`config.mk`:
```
export PLATFORM = ihp-sg13g2
export DESIGN_NAME = spi_load_bridge
export DESIGN_NICKNAME = d
export VERILOG_FILES = /design/src/rtl/spi_load_bridge.sv
export SDC_FILE = /design/constraint.sdc
export NUM_CORES = 1
export LEC_CHECK = 0
export BUFFER_PORTS_ARGS = -buffer_cell sg13g2_buf_4
export CORE_ASPECT_RATIO = 1.1
export CORE_MARGIN = 30
export CORE_UTILIZATION = 52
export DETAILED_ROUTE_END_ITERATION = 10
export GPL_TIMING_DRIVEN = 0
export MAX_ROUTING_LAYER = Metal4
export PLACE_DENSITY_LB_ADDON = 0.15
export SLEW_MARGIN = 15
export SYNTH_ARGS = -nofsm -noshare
export SYNTH_HDL_FRONTEND = slang
export SYNTH_SLANG_ARGS = --single-unit
```
`constraint.sdc`:
```
create_clock -name clk -period 2.45 [get_ports clk]
set_input_delay 0.1225 -clock clk [delete_from_list [all_inputs] [get_ports clk]]
set_output_delay 0.1225 -clock clk [all_outputs]
set_load 0.01 [all_outputs]
```
`src/rtl/spi_load_bridge.sv`:
```
// SPI-to-RAM load bridge: decodes ESP32 SPI cycles into control/status registers and
// RAM accesses, buffering RAM writes in a FIFO that drains while the CPU is held in wait.
`timescale 1ns/1ps
module spi_load_bridge #(
    parameter int unsigned FIFO_DEPTH = 4,
    parameter logic [7:0]  CTRL_RESET = 8'h00
) (
    input  logic        clk,
    input  logic        reset_n,
    input  logic        spi_wr,
    input  logic        spi_rd,
    input  logic [31:0] spi_addr,
    input  logic [7:0]  spi_di,
    output logic [7:0]  spi_do,
    input  logic [15:0] cpu_addr,
    input  logic [7:0]  cpu_dout,
    input  logic        cpu_we,
    output logic        ram_we,
    output logic [15:0] ram_addr,
    output logic [7:0]  ram_din,
    input  logic [7:0]  ram_dout,
    output logic        cpu_wait_n,
    output logic        cpu_reset,
    output logic [7:0]  ctrl,
    output logic        busy
);
    localparam int unsigned AW = $clog2(FIFO_DEPTH);
    localparam int unsigned PW = AW + 1;
    localparam int unsigned DW = 8;
    localparam int unsigned RAW = 16;
    localparam int unsigned EW = RAW + DW;

    logic [EW-1:0] fifo_mem [FIFO_DEPTH];
    logic [PW-1:0] wr_ptr;
    logic [PW-1:0] rd_ptr;
    logic [PW-1:0] occupancy;
    logic          fifo_empty;
    logic          fifo_full;
    logic          overflow;
    logic          ram_rd_pend;
    logic [EW-1:0] head;

    logic          sel_ram;
    logic          sel_reg;
    logic          load_mode;
    logic          ram_wr_req;
    logic          ram_rd_req;
    logic          reg_wr_req;
    logic          dir_rd_req;
    logic          push;
    logic          drain;
    logic [DW-1:0] reg_rdata;
    logic          unused_addr_bits;

    assign unused_addr_bits = ^spi_addr[23:16];

    // Bus decode; a read issued together with a write is dropped.
    assign sel_ram    = (spi_addr[31:24] == 8'h00);
    assign sel_reg    = (spi_addr[31:24] == 8'hFF);
    assign ram_wr_req = spi_wr & sel_ram;
    assign reg_wr_req = spi_wr & sel_reg;
    assign ram_rd_req = spi_rd & ~spi_wr & sel_ram;
    assign dir_rd_req = spi_rd & ~spi_wr & ~sel_ram;

    // Pointers carry one extra wrap bit so full and empty differ only in the MSB.
    assign occupancy  = wr_ptr - rd_ptr;
    assign fifo_empty = (wr_ptr == rd_ptr);
    assign fifo_full  = (wr_ptr[AW] != rd_ptr[AW]) && (wr_ptr[AW-1:0] == rd_ptr[AW-1:0]);
    assign head       = fifo_mem[rd_ptr[AW-1:0]];

    assign load_mode  = ctrl[1];
    assign busy       = ~fifo_empty;
    assign cpu_reset  = ctrl[0];
    assign push       = ram_wr_req & ~fifo_full;
    assign drain      = (load_mode | busy) & ~fifo_empty & ~ram_rd_req;

    always_comb begin
        reg_rdata = 8'h00;
        if (sel_reg) begin
            if (spi_addr[7:0] == 8'h00) begin
                reg_rdata = ctrl;
            end else if (spi_addr[7:0] == 8'h01) begin
                reg_rdata = {overflow, 2'b00, 5'(occupancy)};
            end
        end
    end

    // Port A arbitration: SPI read, then FIFO drain, then the CPU.
    always_comb begin
        ram_we   = 1'b0;
        ram_addr = cpu_addr;
        ram_din  = cpu_dout;
        if (ram_rd_req) begin
            ram_addr = spi_addr[15:0];
        end else if (drain) begin
            ram_we   = 1'b1;
            ram_addr = head[EW-1:DW];
            ram_din  = head[DW-1:0];
        end else begin
            ram_we   = cpu_we & ~load_mode & ~busy;
        end
    end

    always_ff @(posedge clk) begin
        if (push) begin
            fifo_mem[wr_ptr[AW-1:0]] <= {spi_addr[15:0], spi_di};
        end
    end

    always_ff @(posedge clk or negedge reset_n) begin
        if (!reset_n) begin
            wr_ptr   <= '0;
            rd_ptr   <= '0;
            overflow <= 1'b0;
        end else begin
            if (push) begin
                wr_ptr <= wr_ptr + PW'(1);
            end
            if (drain) begin
                rd_ptr <= rd_ptr + PW'(1);
            end
            if (ram_wr_req && fifo_full) begin
                overflow <= 1'b1;
            end else if (reg_wr_req && (spi_addr[7:0] == 8'h01) && spi_di[0]) begin
                overflow <= 1'b0;
            end
        end
    end

    // Control register, wait handshake and SPI read-data return.
    always_ff @(posedge clk or negedge reset_n) begin
        if (!reset_n) begin
            ctrl        <= CTRL_RESET;
            cpu_wait_n  <= ~CTRL_RESET[1];
            spi_do      <= 8'h00;
            ram_rd_pend <= 1'b0;
        end else begin
            if (reg_wr_req && (spi_addr[7:0] == 8'h00)) begin
                ctrl <= spi_di;
            end
            cpu_wait_n  <= ~(load_mode | busy);
            ram_rd_pend <= ram_rd_req;
            if (dir_rd_req) begin
                spi_do <= reg_rdata;
            end else if (ram_rd_pend) begin
                spi_do <= ram_dout;
            end
        end
    end

endmodule

```
==> out/summary.md, run 1 <==
Worst hold path
- 4 — Hold Path Stages
- spi_addr[31] — beginning of the worst hold path
- in -> reg — class of the tightest hold or removal check

Floorplanning
- 214 um — y dimension of the die
- 121 — IO Count
- 42700 um2 — die footprint
- 0 — well tap count
- 200 um — Die X-Extent
- 40 — number of core rows
- 53.0% — starting density of the core
- 21000 um2 — CORE AREA

Detailed routing
- 33.5 um — average wire per standard cell
- 4270 — total vias in the final route
- 24700 um — Final Routed Wirelength
- 4 — number of detailed-routing iterations run before antenna repair
- 0 — DRT antenna net count
- 0 — drc violations
- 183 — 1st-iter DRT viols
- 5.79 — per-cell via count in the routed design

Critical path
- 8 — highest net fanout along the worst path
- reg -> out — worst setup path class
- rd_ptr[0]$_DFFE_PN0P_ — origin of the worst setup path
- 2.33 ns — required time worst endpoint
- output port — nature of the critical path endpoint
- 8 — count of cells along the worst register-to-register path
- flop — CP Launch Type
- rd_ptr[1]$_DFFE_PN0P_ — Crit Reg-Reg Startpoint
- 2.16 ns — Critical Path AT

Global routing
- 36300 um — global-route wire length before repair
- 0 — number of antenna violations at the first check in global routing
- 4727 — vias in the first global route
- 17 — pin count of the biggest net entering global routing
- 10.8% — overall routing resource usage
- 0 — sum of overflow across all layers after global routing

Logic synthesis
- 29 — number of library cell types mapped by synthesis
- 11200 um2 — area of the mapped netlist
- 121 — FF+latch count, synth
- sg13g2_dfrbpq_1 — largest area contributor in the synthesized netlist
- sg13g2_dfrbpq_1 — dominant synthesized flop cell
- 25.6 um2 — synthesized area per cell
- sg13g2_mux2_1, sg13g2_dfrbpq_1, sg13g2_mux4_1 — commonest cells in the netlist
- sg13g2_dfrbpq_1, sg13g2_mux2_1, sg13g2_mux4_1, sg13g2_buf_8, sg13g2_nor4_2 — top post-synthesis cells by area
- 53.1% — Seq/Total Area, Yosys
- sg13g2_mux2_1 — count leader, synth
- 53.1% — share of the synthesized area in the top cell type
- 1 — count of yosys warnings during synthesis
- 435 — number of instances in the synthesized netlist

STA
- 0.363 ns — actual slew at the worst max-slew pin
- no — setup repair after global routing missed its margin
- 0 — final number of setup-violating endpoints
- 0.0325 ns — final-layout worst hold slack
- 0.0150 ns — Fin Clk Skew
- 2.28 ns — minimum period implied by the final worst setup slack
- 85.5% — Max-Slew Margin vs Limit
- 439 MHz — Max Clock Freq
- 0 — number of pins exceeding their max-slew limit in the final report
- 0 — final hold violation count
- 1 — pins over their fanout limit
- 93.0% — ratio of final minimum period to clock period

Clocking
- 49 — cts bufs inserted
- sg13g2_buf_8 — cell chosen for the clock root
- 0.37 ns — clock latency at the later pin of the worst-skew pair
- 3 — maximum buffer depth of the clock tree
- 0 — setup fix buffers added after clock tree synthesis
- 121 — TritonCTS Sinks
- 5 — deepest level of the CTS H-tree
- done — TritonCTS clock tree
- 0.02 ns — clock slew seen by the registers of the worst setup and hold paths

Finish
- 25.9% — layout cell share with drive strength beyond 1
- 809 — number of nets in the finished design
- 4630 um2 — multi-input logic area
- 0 — total inserted antenna cells
- 15400 um2 — fin area
- 38.5% — Layout Area Growth over Synthesis
- 737 — non-filler instance count after layout
- 836 — filler cell count
- 5930 um2 — area of all sequential standard cells

Place
- 661 — post-placement cell count
- 18900 um — Final HPWL DP
- 105 — Port-buffer cells
- 0.690 — global placer's final weighted congestion
- 13600 um2 — placed standard-cell area

Power and ir drop
- 443 nW/um2 — areal power density over the cells
- 7.47 mV — VDD IR max
- 498 nW — leakage component of the power

Run status
- fanout limit — violated checks
- complete, but fails checks — run status

Job
- 0 — max-cap viol count

[cell families after synthesis]
group / count (synthesis) / share of synthesized area, %
AO/OA/AOI/OAI: 20 / 1.76
XOR/XNOR: 11 / 1.43
multiplexers: 176 / 32.9
buffers and inverters: 50 / 5.29
other: 1 / 0.0651
flip-flops: 121 / 53.1
AND/OR/NAND/NOR: 56 / 5.42
[final cells by class]
cell class                      instances  area share, %
Buffer                                 40           3.46
Clock buffer                           49           9.74
Clock inverter                          7          0.247
Inverter                               10          0.352
Multi-Input combinational cell        263           30.0
Sequential cell                       121           38.4
Tie cell                               96           4.51
Timing Repair Buffer                  151           13.3
[where the power goes]
group	internal, mW	total (mW)	switching (mW)
combinational	0.833	1.35	0.511
clock	1.94	2.72	0.777
sequential	2.76	2.78	0.0230
[flip-flops by register name, indices dropped and copies added, names as in the netlist]
name and flops:
fifo_mem 96, wr_ptr 3, rd_ptr 3, spi_do 8, overflow 1, cpu_wait_n 1
ram_rd_pend 1, ctrl 8
[worst paths after layout]
path                                    endpoint  slack (ns)
min                         overflow$_DFFE_PN0P_        0.03
min in group asynchronous  spi_do[2]$_DFFE_PN0P_        0.23
max in group asynchronous    ctrl[3]$_DFFE_PN0P_        2.06
max                                   ram_din[5]        0.17
max reg2reg                rd_ptr[2]$_DFFE_PN0P_        0.72
min reg2reg                wr_ptr[2]$_DFFE_PN0P_        0.30
[cells in the final DEF (no fill, tap or decap)]
| cell | count |
|---|---|
| sg13g2_mux2_1 | 152 |
| sg13g2_dfrbpq_1 | 121 |
| sg13g2_buf_4 | 112 |
| sg13g2_tiehi | 96 |
| sg13g2_buf_8 | 40 |
| sg13g2_buf_1 | 37 |
| sg13g2_mux4_1 | 24 |
| sg13g2_dlygate4sd3_1 | 20 |
| sg13g2_buf_16 | 18 |
| sg13g2_inv_1 | 17 |
| sg13g2_buf_2 | 13 |
| sg13g2_nand2_1 | 10 |
| sg13g2_o21ai_1 | 9 |
| sg13g2_xnor2_1 | 8 |
| sg13g2_nand3_1 | 8 |
| sg13g2_a21oi_1 | 8 |
| sg13g2_nand2b_1 | 7 |
| sg13g2_nor2b_1 | 6 |
| sg13g2_nor4_2 | 6 |
| sg13g2_nand4_1 | 5 |
| sg13g2_nor3_1 | 4 |
| sg13g2_xor2_1 | 3 |
| sg13g2_or4_1 | 3 |
| sg13g2_nor2_1 | 3 |
| sg13g2_a221oi_1 | 2 |
| sg13g2_nor3_2 | 1 |
| sg13g2_nand2_2 | 1 |
| sg13g2_a21o_1 | 1 |
| sg13g2_and3_1 | 1 |
| sg13g2_and4_1 | 1 |
[critical path, cell delays in order (launching register included)]
cell	delay [ns]
sg13g2_dfrbpq_1	0.17
sg13g2_buf_1	0.12
sg13g2_buf_4	0.14
sg13g2_buf_4	0.17
sg13g2_buf_4	0.15
sg13g2_buf_4	0.17
sg13g2_buf_4	0.15
sg13g2_buf_2	0.22
sg13g2_mux4_1	0.29
sg13g2_mux2_1	0.12
sg13g2_buf_4	0.08
[metrics by stage]
stage	util [%]	setup slack [ns]	total power [mW]	TNS, ns
4_1_cts	73.4	0.0576	6.86	0
3_5_place_dp	64.4	-0.163	4.13	-0.741
3_3_place_gp	63.5	0.893	4.05	0
6_report	73.4	0.172	6.85	0
5_1_grt	73.4	0.0561	7.03	0
2_1_floorplan	-	1.17	3.71	0
[routing by layer]
metal	vias to the layer above	track usage (%)	part of all wire [%]	routed length, um
Metal1	2227	-	-	-
Metal2	2002	18.8	53	13000
Metal3	41	12.9	46	11400
Metal4	0	0	1.0	251
Metal5	-	-	0	0
[timing repair]
action / 4_1_cts / 5_1_grt
hold endpoints to repair: 79 / 0
pin swaps: 0 / 0
hold buffers: 20 / 0
cloned: 0 / 0
gates resized for setup: 5 / 2
setup endpoints to repair: 15 / 5
Note: power is estimated with default switching activity, not from simulation.
==> run 2: changes to the inputs <==
- CORE_UTILIZATION: 52 -> 35
==> out/summary.md, run 2 (same netlist as run 1, synthesis figures left out) <==
Run status
- complete, but fails checks — run status, unchanged
- fanout limit — violated checks, unchanged

Critical path
- output port — nature of the critical path endpoint, unchanged
- 2.15 ns — Critical Path AT, was 2.16 ns
- buf_1, buf_4, buf_2, buf_4, buf_4, buf_4, buf_4, mux4_1, mux2_1, buf_4 — series of cell instances along the critical path, was buf_1, buf_4, buf_4, buf_4, buf_4, buf_4, buf_2, mux4_1, mux2_1, buf_4
- 0.25 ns — peak per-stage delay on the critical path, was 0.29 ns
- sg13g2_buf_4 — cell occurring most often along the worst timing path, unchanged
- 2.33 ns — required time worst endpoint, about the same
- sg13g2_mux4_1 — highest-delay cell along the critical path, unchanged
- 8 — highest net fanout along the worst path, unchanged
- 8 — worst path bufs/invs, unchanged
- buffers and inverters — kind of cell adding the most delay to the critical path, unchanged
- flop — CP Launch Type, unchanged
- reg -> out — worst setup path class, unchanged

Place
- 0.695 — global placer's final weighted congestion, was 0.690
- 19900 um — Final HPWL DP, was 18900 um
- 105 — Port-buffer cells, unchanged
- -0.166 ns — post-placement worst setup slack, was -0.163 ns

Power and ir drop
- 6.83 mW — total power, was 6.85 mW
- 19.8% — combinational share of power, was 19.6%
- 1.29 mW — total net switching power, was 1.31 mW
- 8.02 mV — VDD IR max, was 7.47 mV
- 1130 nW — leakage component of the power, was 498 nW
- 5.54 mW — Pint, about the same
- 440 nW/um2 — areal power density over the cells, was 443 nW/um2
- 18.9% — Net Sw Frac, was 19.1%
- 40.8% — share of power burned in registers, was 40.7%
- 39.4% — clock network fraction of total power, was 39.7%

STA
- 0 — number of pins exceeding their max-slew limit in the final report, unchanged
- 440 MHz — Max Clock Freq, was 439 MHz
- 0.177 ns — worst setup slack after layout, was 0.172 ns
- 0.0351 ns — final-layout worst hold slack, was 0.0325 ns
- 92.8% — ratio of final minimum period to clock period, was 93.0%
- 2.27 ns — minimum period implied by the final worst setup slack, was 2.28 ns
- 0.403 ns — actual slew at the worst max-slew pin, was 0.363 ns
- no — setup repair after global routing missed its margin, unchanged
- 1 — pins over their fanout limit, unchanged
- 0.00928 ns — Fin Clk Skew, was 0.0150 ns
- 83.9% — Max-Slew Margin vs Limit, was 85.5%
- 0 — final number of setup-violating endpoints, unchanged
- 0 — final hold violation count, unchanged

Clocking
- 0.02 ns — clock slew seen by the registers of the worst setup and hold paths, about the same
- 5 — deepest level of the CTS H-tree, unchanged
- sg13g2_buf_8 — cell chosen for the clock root, unchanged
- 3 — maximum buffer depth of the clock tree, unchanged
- 121 — TritonCTS Sinks, unchanged
- done — TritonCTS clock tree, unchanged
- 0.37 ns — clock latency at the later pin of the worst-skew pair, about the same
- 49 — cts bufs inserted, unchanged

Floorplanning
- 31500 um2 — CORE AREA, was 21000 um2
- 49 — number of core rows, was 40
- 0 — well tap count, unchanged
- 35.4% — starting density of the core, was 53.0%
- 247 um — y dimension of the die, was 214 um
- 121 — IO Count, unchanged
- 230 um — Die X-Extent, was 200 um
- 56900 um2 — die footprint, was 42700 um2

Finish
- sg13g2_mux2_1 — leading cell type in the layout, fill and taps excluded, unchanged
- 96 — flip-flop count of the largest register after layout, unchanged
- 0 — total inserted antenna cells, unchanged
- 812 — number of nets in the finished design, was 809
- 25.8% — layout cell share with drive strength beyond 1, was 25.9%
- 1716 — filler cell count, was 836
- sg13g2_mux2_1, sg13g2_dfrbpq_1, sg13g2_buf_4 — commonest cells after routing, fill and taps aside, unchanged
- 39.0% — Layout Area Growth over Synthesis, was 38.5%

Detailed routing
- 0 — DRT antenna net count, unchanged
- 153 — 1st-iter DRT viols, was 183
- 4 — number of detailed-routing iterations run before antenna repair, unchanged
- 0 — drc violations, unchanged
- 5.61 — per-cell via count in the routed design, was 5.79
- 4148 — total vias in the final route, was 4270
- 25800 um — Final Routed Wirelength, was 24700 um
- 34.9 um — average wire per standard cell, was 33.5 um

Global routing
- 17 — pin count of the biggest net entering global routing, unchanged
- 0 — sum of overflow across all layers after global routing, unchanged
- 0 — number of antenna violations at the first check in global routing, unchanged
- 8.45% — overall routing resource usage, was 10.8%
- 4769 — vias in the first global route, was 4727
- 37600 um — global-route wire length before repair, was 36300 um

Worst hold path
- in -> reg — class of the tightest hold or removal check, unchanged

Job
- 0 — max-cap viol count, unchanged

run 2: cell types whose count changed in the layout (fill, tap and decap cells not counted):
cell,change
sg13g2_dlygate4sd3_1,+4
sg13g2_buf_1,-1
run 2: worst paths after layout:
path,startpoint,slack [ns],cells after the start,endpoint
setup / recovery,rd_ptr[0]$_DFFE_PN0P_,0.18,10,ram_din[1]
hold / removal,spi_addr[3],0.04,2,fifo_mem[0][11]$_DFFE_PP_
setup reg to reg,rd_ptr[1]$_DFFE_PN0P_,0.71,8,rd_ptr[2]$_DFFE_PN0P_
hold reg to reg,wr_ptr[2]$_DFFE_PN0P_,0.31,1,wr_ptr[2]$_DFFE_PN0P_
max in group asynchronous,reset_n,1.97,3,ctrl[6]$_DFFE_PN0P_
min in group asynchronous,reset_n,0.12,2,spi_do[4]$_DFFE_PN0P_
run 2: power groups by stage:
| stage | Sequential [mW] | Clock, mW | Combinational (mW) |
|---|---|---|---|
| 3_3_place_gp | 2.80 | 0 | 1.28 |
| 4_1_cts | 2.79 | 2.72 | 1.37 |
| 3_5_place_dp | 2.81 | 0 | 1.34 |
| 5_1_grt | 2.79 | 2.82 | 1.45 |
| 2_1_floorplan | 2.80 | 0 | 0.913 |
| 6_report | 2.78 | 2.69 | 1.35 |
run 2: per-stage QoR:
step,std cells,cell area [um2],TNS [ns],util [%]
6_report,740,15500,0,49.3
5_1_grt,740,15500,0,49.3
4_1_cts,740,15500,0,49.2
3_5_place_dp,660,13600,-0.786,43.1
3_3_place_gp,635,13400,0,42.5
2_1_floorplan,530,11800,0,-
run 2: layout make-up:
type                    instances  area [um2]  share of cell area, %
plain buffers                  40         535                   3.45
clock buffers                  49        1500                   9.70
clock inverters                 7        38.1                  0.246
inverters                      10        54.4                  0.351
multi-input cells             263        4630                   29.9
flip-flops and latches        121        5930                   38.2
tie cells                      96         697                   4.49
repair buffers                154        2120                   13.7
run 2: timing repair:
item                                    CTS  global route
gates resized for setup                   5             2
endpoints found under the hold margin    83             0
hold buffers                             24             0
endpoints found under the setup margin   16             6
setup buffers                             0             0
run 2: worst reg2reg max path, stage by stage (launching register included):
cell	delay, ns
sg13g2_dfrbpq_1	0.21
sg13g2_buf_2	0.13
sg13g2_buf_1	0.24
sg13g2_buf_2	0.18
sg13g2_buf_2	0.19
sg13g2_buf_1	0.17
sg13g2_buf_2	0.20
sg13g2_nand3_1	0.14
sg13g2_mux2_1	0.16
run 2: routing by layer:
metal   up-vias  wire, um  global-route usage (%)
Metal1     2226         -                       -
Metal4        0       306                  0.0305
Metal2     1881     13000                    14.0
Metal5        -         0                       -
Metal3       41     12500                    10.8
==> run 3: changes to the inputs <==
- CELL_PAD_IN_SITES_DETAIL_PLACEMENT: default -> 1
- CELL_PAD_IN_SITES_GLOBAL_PLACEMENT: default -> 1
==> out/summary.md, run 3 (same netlist as run 1, synthesis figures left out) <==
Run status
- complete, but fails checks — run status, unchanged
- fanout limit — violated checks, unchanged

Floorplanning
- 35.4% — starting density of the core, unchanged
- 56900 um2 — die footprint, unchanged
- 49 — number of core rows, unchanged
- 0 — well tap count, unchanged
- 31500 um2 — CORE AREA, unchanged
- 230 um — Die X-Extent, unchanged
- 121 — IO Count, unchanged
- 247 um — y dimension of the die, unchanged

Critical path
- 2.33 ns — required time worst endpoint, about the same
- reg -> out — worst setup path class, unchanged
- 2.13 ns — Critical Path AT, was 2.15 ns
- 8 — highest net fanout along the worst path, unchanged
- 0.68 ns — R2R setup slack, was 0.71 ns
- output port — nature of the critical path endpoint, unchanged
- flop — CP Launch Type, unchanged

Detailed routing
- 35.4 um — average wire per standard cell, was 34.9 um
- 4 — number of detailed-routing iterations run before antenna repair, unchanged
- 103 — 1st-iter DRT viols, was 153
- 4196 — total vias in the final route, was 4148
- 0 — drc violations, unchanged
- 26400 um — Final Routed Wirelength, was 25800 um
- 0 — DRT antenna net count, unchanged
- 12300 um — total Metal3 wirelength after detailed routing, was 12500 um
- 5.62 — per-cell via count in the routed design, was 5.61
- 323 um — Metal4 wirelength from detailed routing, was 306 um
- 13800 um — routed length on Metal2, was 13000 um
- Metal4 — DR top layer, unchanged

STA
- 92.0% — ratio of final minimum period to clock period, was 92.8%
- 86.2% — Max-Slew Margin vs Limit, was 83.9%
- 0 — number of pins exceeding their max-slew limit in the final report, unchanged
- 444 MHz — Max Clock Freq, was 440 MHz
- 2.25 ns — minimum period implied by the final worst setup slack, was 2.27 ns
- no — setup repair after global routing missed its margin, unchanged
- 0.0106 ns — Fin Clk Skew, was 0.00928 ns
- 0.346 ns — actual slew at the worst max-slew pin, was 0.403 ns
- 0 ns — post-route setup TNS, unchanged
- 0 — final hold violation count, unchanged
- 0 — final number of setup-violating endpoints, unchanged
- 0.0290 ns — final-layout worst hold slack, was 0.0351 ns
- 1 — pins over their fanout limit, unchanged

Global routing
- 0 — sum of overflow across all layers after global routing, unchanged
- 8.61% — overall routing resource usage, was 8.45%
- 17 — pin count of the biggest net entering global routing, unchanged
- 4959 — vias in the first global route, was 4769
- 38700 um — global-route wire length before repair, was 37600 um
- 0 — number of antenna violations at the first check in global routing, unchanged

Place
- 0.672 — global placer's final weighted congestion, was 0.695
- 105 — Port-buffer cells, unchanged
- 13600 um2 — placed standard-cell area, about the same
- 20500 um — Final HPWL DP, was 19900 um

Power and ir drop
- 1.31 mW — total net switching power, was 1.29 mW
- 40.6% — share of power burned in registers, was 40.8%
- 11.5 mV — VDD IR max, was 8.02 mV
- 19.1% — Net Sw Frac, was 18.9%
- 5.54 mW — Pint, about the same
- 1080 nW — leakage component of the power, was 1130 nW
- 19.9% — combinational share of power, was 19.8%
- 440 nW/um2 — areal power density over the cells, about the same
- 39.5% — clock network fraction of total power, was 39.4%

Clocking
- sg13g2_buf_8 — cell chosen for the clock root, unchanged
- 0 — setup fix buffers added after clock tree synthesis, unchanged
- 121 — TritonCTS Sinks, unchanged
- 0.02 ns — clock slew seen by the registers of the worst setup and hold paths, about the same
- 49 — cts bufs inserted, unchanged
- 0.37 ns — clock latency at the later pin of the worst-skew pair, about the same
- 3 — maximum buffer depth of the clock tree, unchanged
- 5 — deepest level of the CTS H-tree, unchanged
- done — TritonCTS clock tree, unchanged

Finish
- 818 — number of nets in the finished design, was 812
- 96 — flip-flop count of the largest register after layout, unchanged
- 39.8% — Layout Area Growth over Synthesis, was 39.0%
- 15600 um2 — fin area, was 15500 um2
- 25.6% — layout cell share with drive strength beyond 1, was 25.8%
- sg13g2_mux2_1 — leading cell type in the layout, fill and taps excluded, unchanged
- sg13g2_mux2_1, sg13g2_dfrbpq_1, sg13g2_buf_4 — commonest cells after routing, fill and taps aside, unchanged
- 0 — total inserted antenna cells, unchanged

Job
- 0 — max-cap viol count, unchanged

Worst hold path
- in -> reg — class of the tightest hold or removal check, unchanged

run 3: timing repair:
| item | 4_1_cts | 5_1_grt |
|---|---|---|
| hold buffers | 29 | 0 |
| cloned | 0 | 0 |
| setup endpoints to repair | 16 | 6 |
| gates resized for setup | 5 | 2 |
| hold endpoints to repair | 84 | 0 |
run 3: final timing paths:
kind | start | end | cells after the start
max | rd_ptr[0]$_DFFE_PN0P_ | ram_din[6] | 10
min | ram_dout[2] | spi_do[2]$_DFFE_PN0P_ | 3
max reg2reg | rd_ptr[1]$_DFFE_PN0P_ | rd_ptr[2]$_DFFE_PN0P_ | 8
min reg2reg | wr_ptr[2]$_DFFE_PN0P_ | wr_ptr[2]$_DFFE_PN0P_ | 1
max in group asynchronous | reset_n | rd_ptr[2]$_DFFE_PN0P_ | 3
min in group asynchronous | reset_n | spi_do[4]$_DFFE_PN0P_ | 3
run 3: power by group through the flow:
| stage | Sequential, mW | Combinational, mW | Clock, mW |
|---|---|---|---|
| finish | 2.78 | 1.36 | 2.71 |
| global route | 2.78 | 1.46 | 2.85 |
| CTS | 2.78 | 1.39 | 2.74 |
| detailed placement | 2.80 | 1.36 | 0 |
| global placement | 2.80 | 1.27 | 0 |
| floorplan | 2.80 | 0.913 | 0 |
run 3: metal layers:
| layer | GRT usage, % | vias up |
|---|---|---|
| Metal4 | 0.0916 | 0 |
| Metal3 | 10.5 | 21 |
| Metal5 | - | - |
| Metal1 | - | 2237 |
| Metal2 | 14.8 | 1938 |
run 3: metrics by stage:
stage / total power [mW] / utilization, % / std cells / setup slack (ns)
4_1_cts: 6.91 / 49.5 / 746 / 0.0375
5_1_grt: 7.09 / 49.6 / 746 / 0.0414
6_report: 6.86 / 49.6 / 746 / 0.196
3_5_place_dp: 4.16 / 43.1 / 661 / -0.203
3_3_place_gp: 4.08 / 42.5 / 635 / 0.868
2_1_floorplan: 3.71 / - / 530 / 1.17
run 3: worst max-delay path, cell delays in order, from the launching register on:
cell and delay [ns]:
sg13g2_dfrbpq_1 0.17, sg13g2_buf_1 0.11, sg13g2_buf_4 0.14, sg13g2_buf_4 0.17, sg13g2_buf_4 0.15, sg13g2_buf_4 0.17
sg13g2_buf_4 0.15, sg13g2_buf_2 0.21, sg13g2_mux4_1 0.29, sg13g2_mux2_1 0.13, sg13g2_buf_4 0.08
run 3: cell type report:
cell class              instances  area [um2]
fillers                      1892       15900
clock inverters                 7        38.1
flip-flops and latches        121        5930
clock buffers                  49        1500
multi-input cells             263        4630
inverters                      10        54.4
repair buffers                160        2210
tie cells                      96         697
plain buffers                  40         535
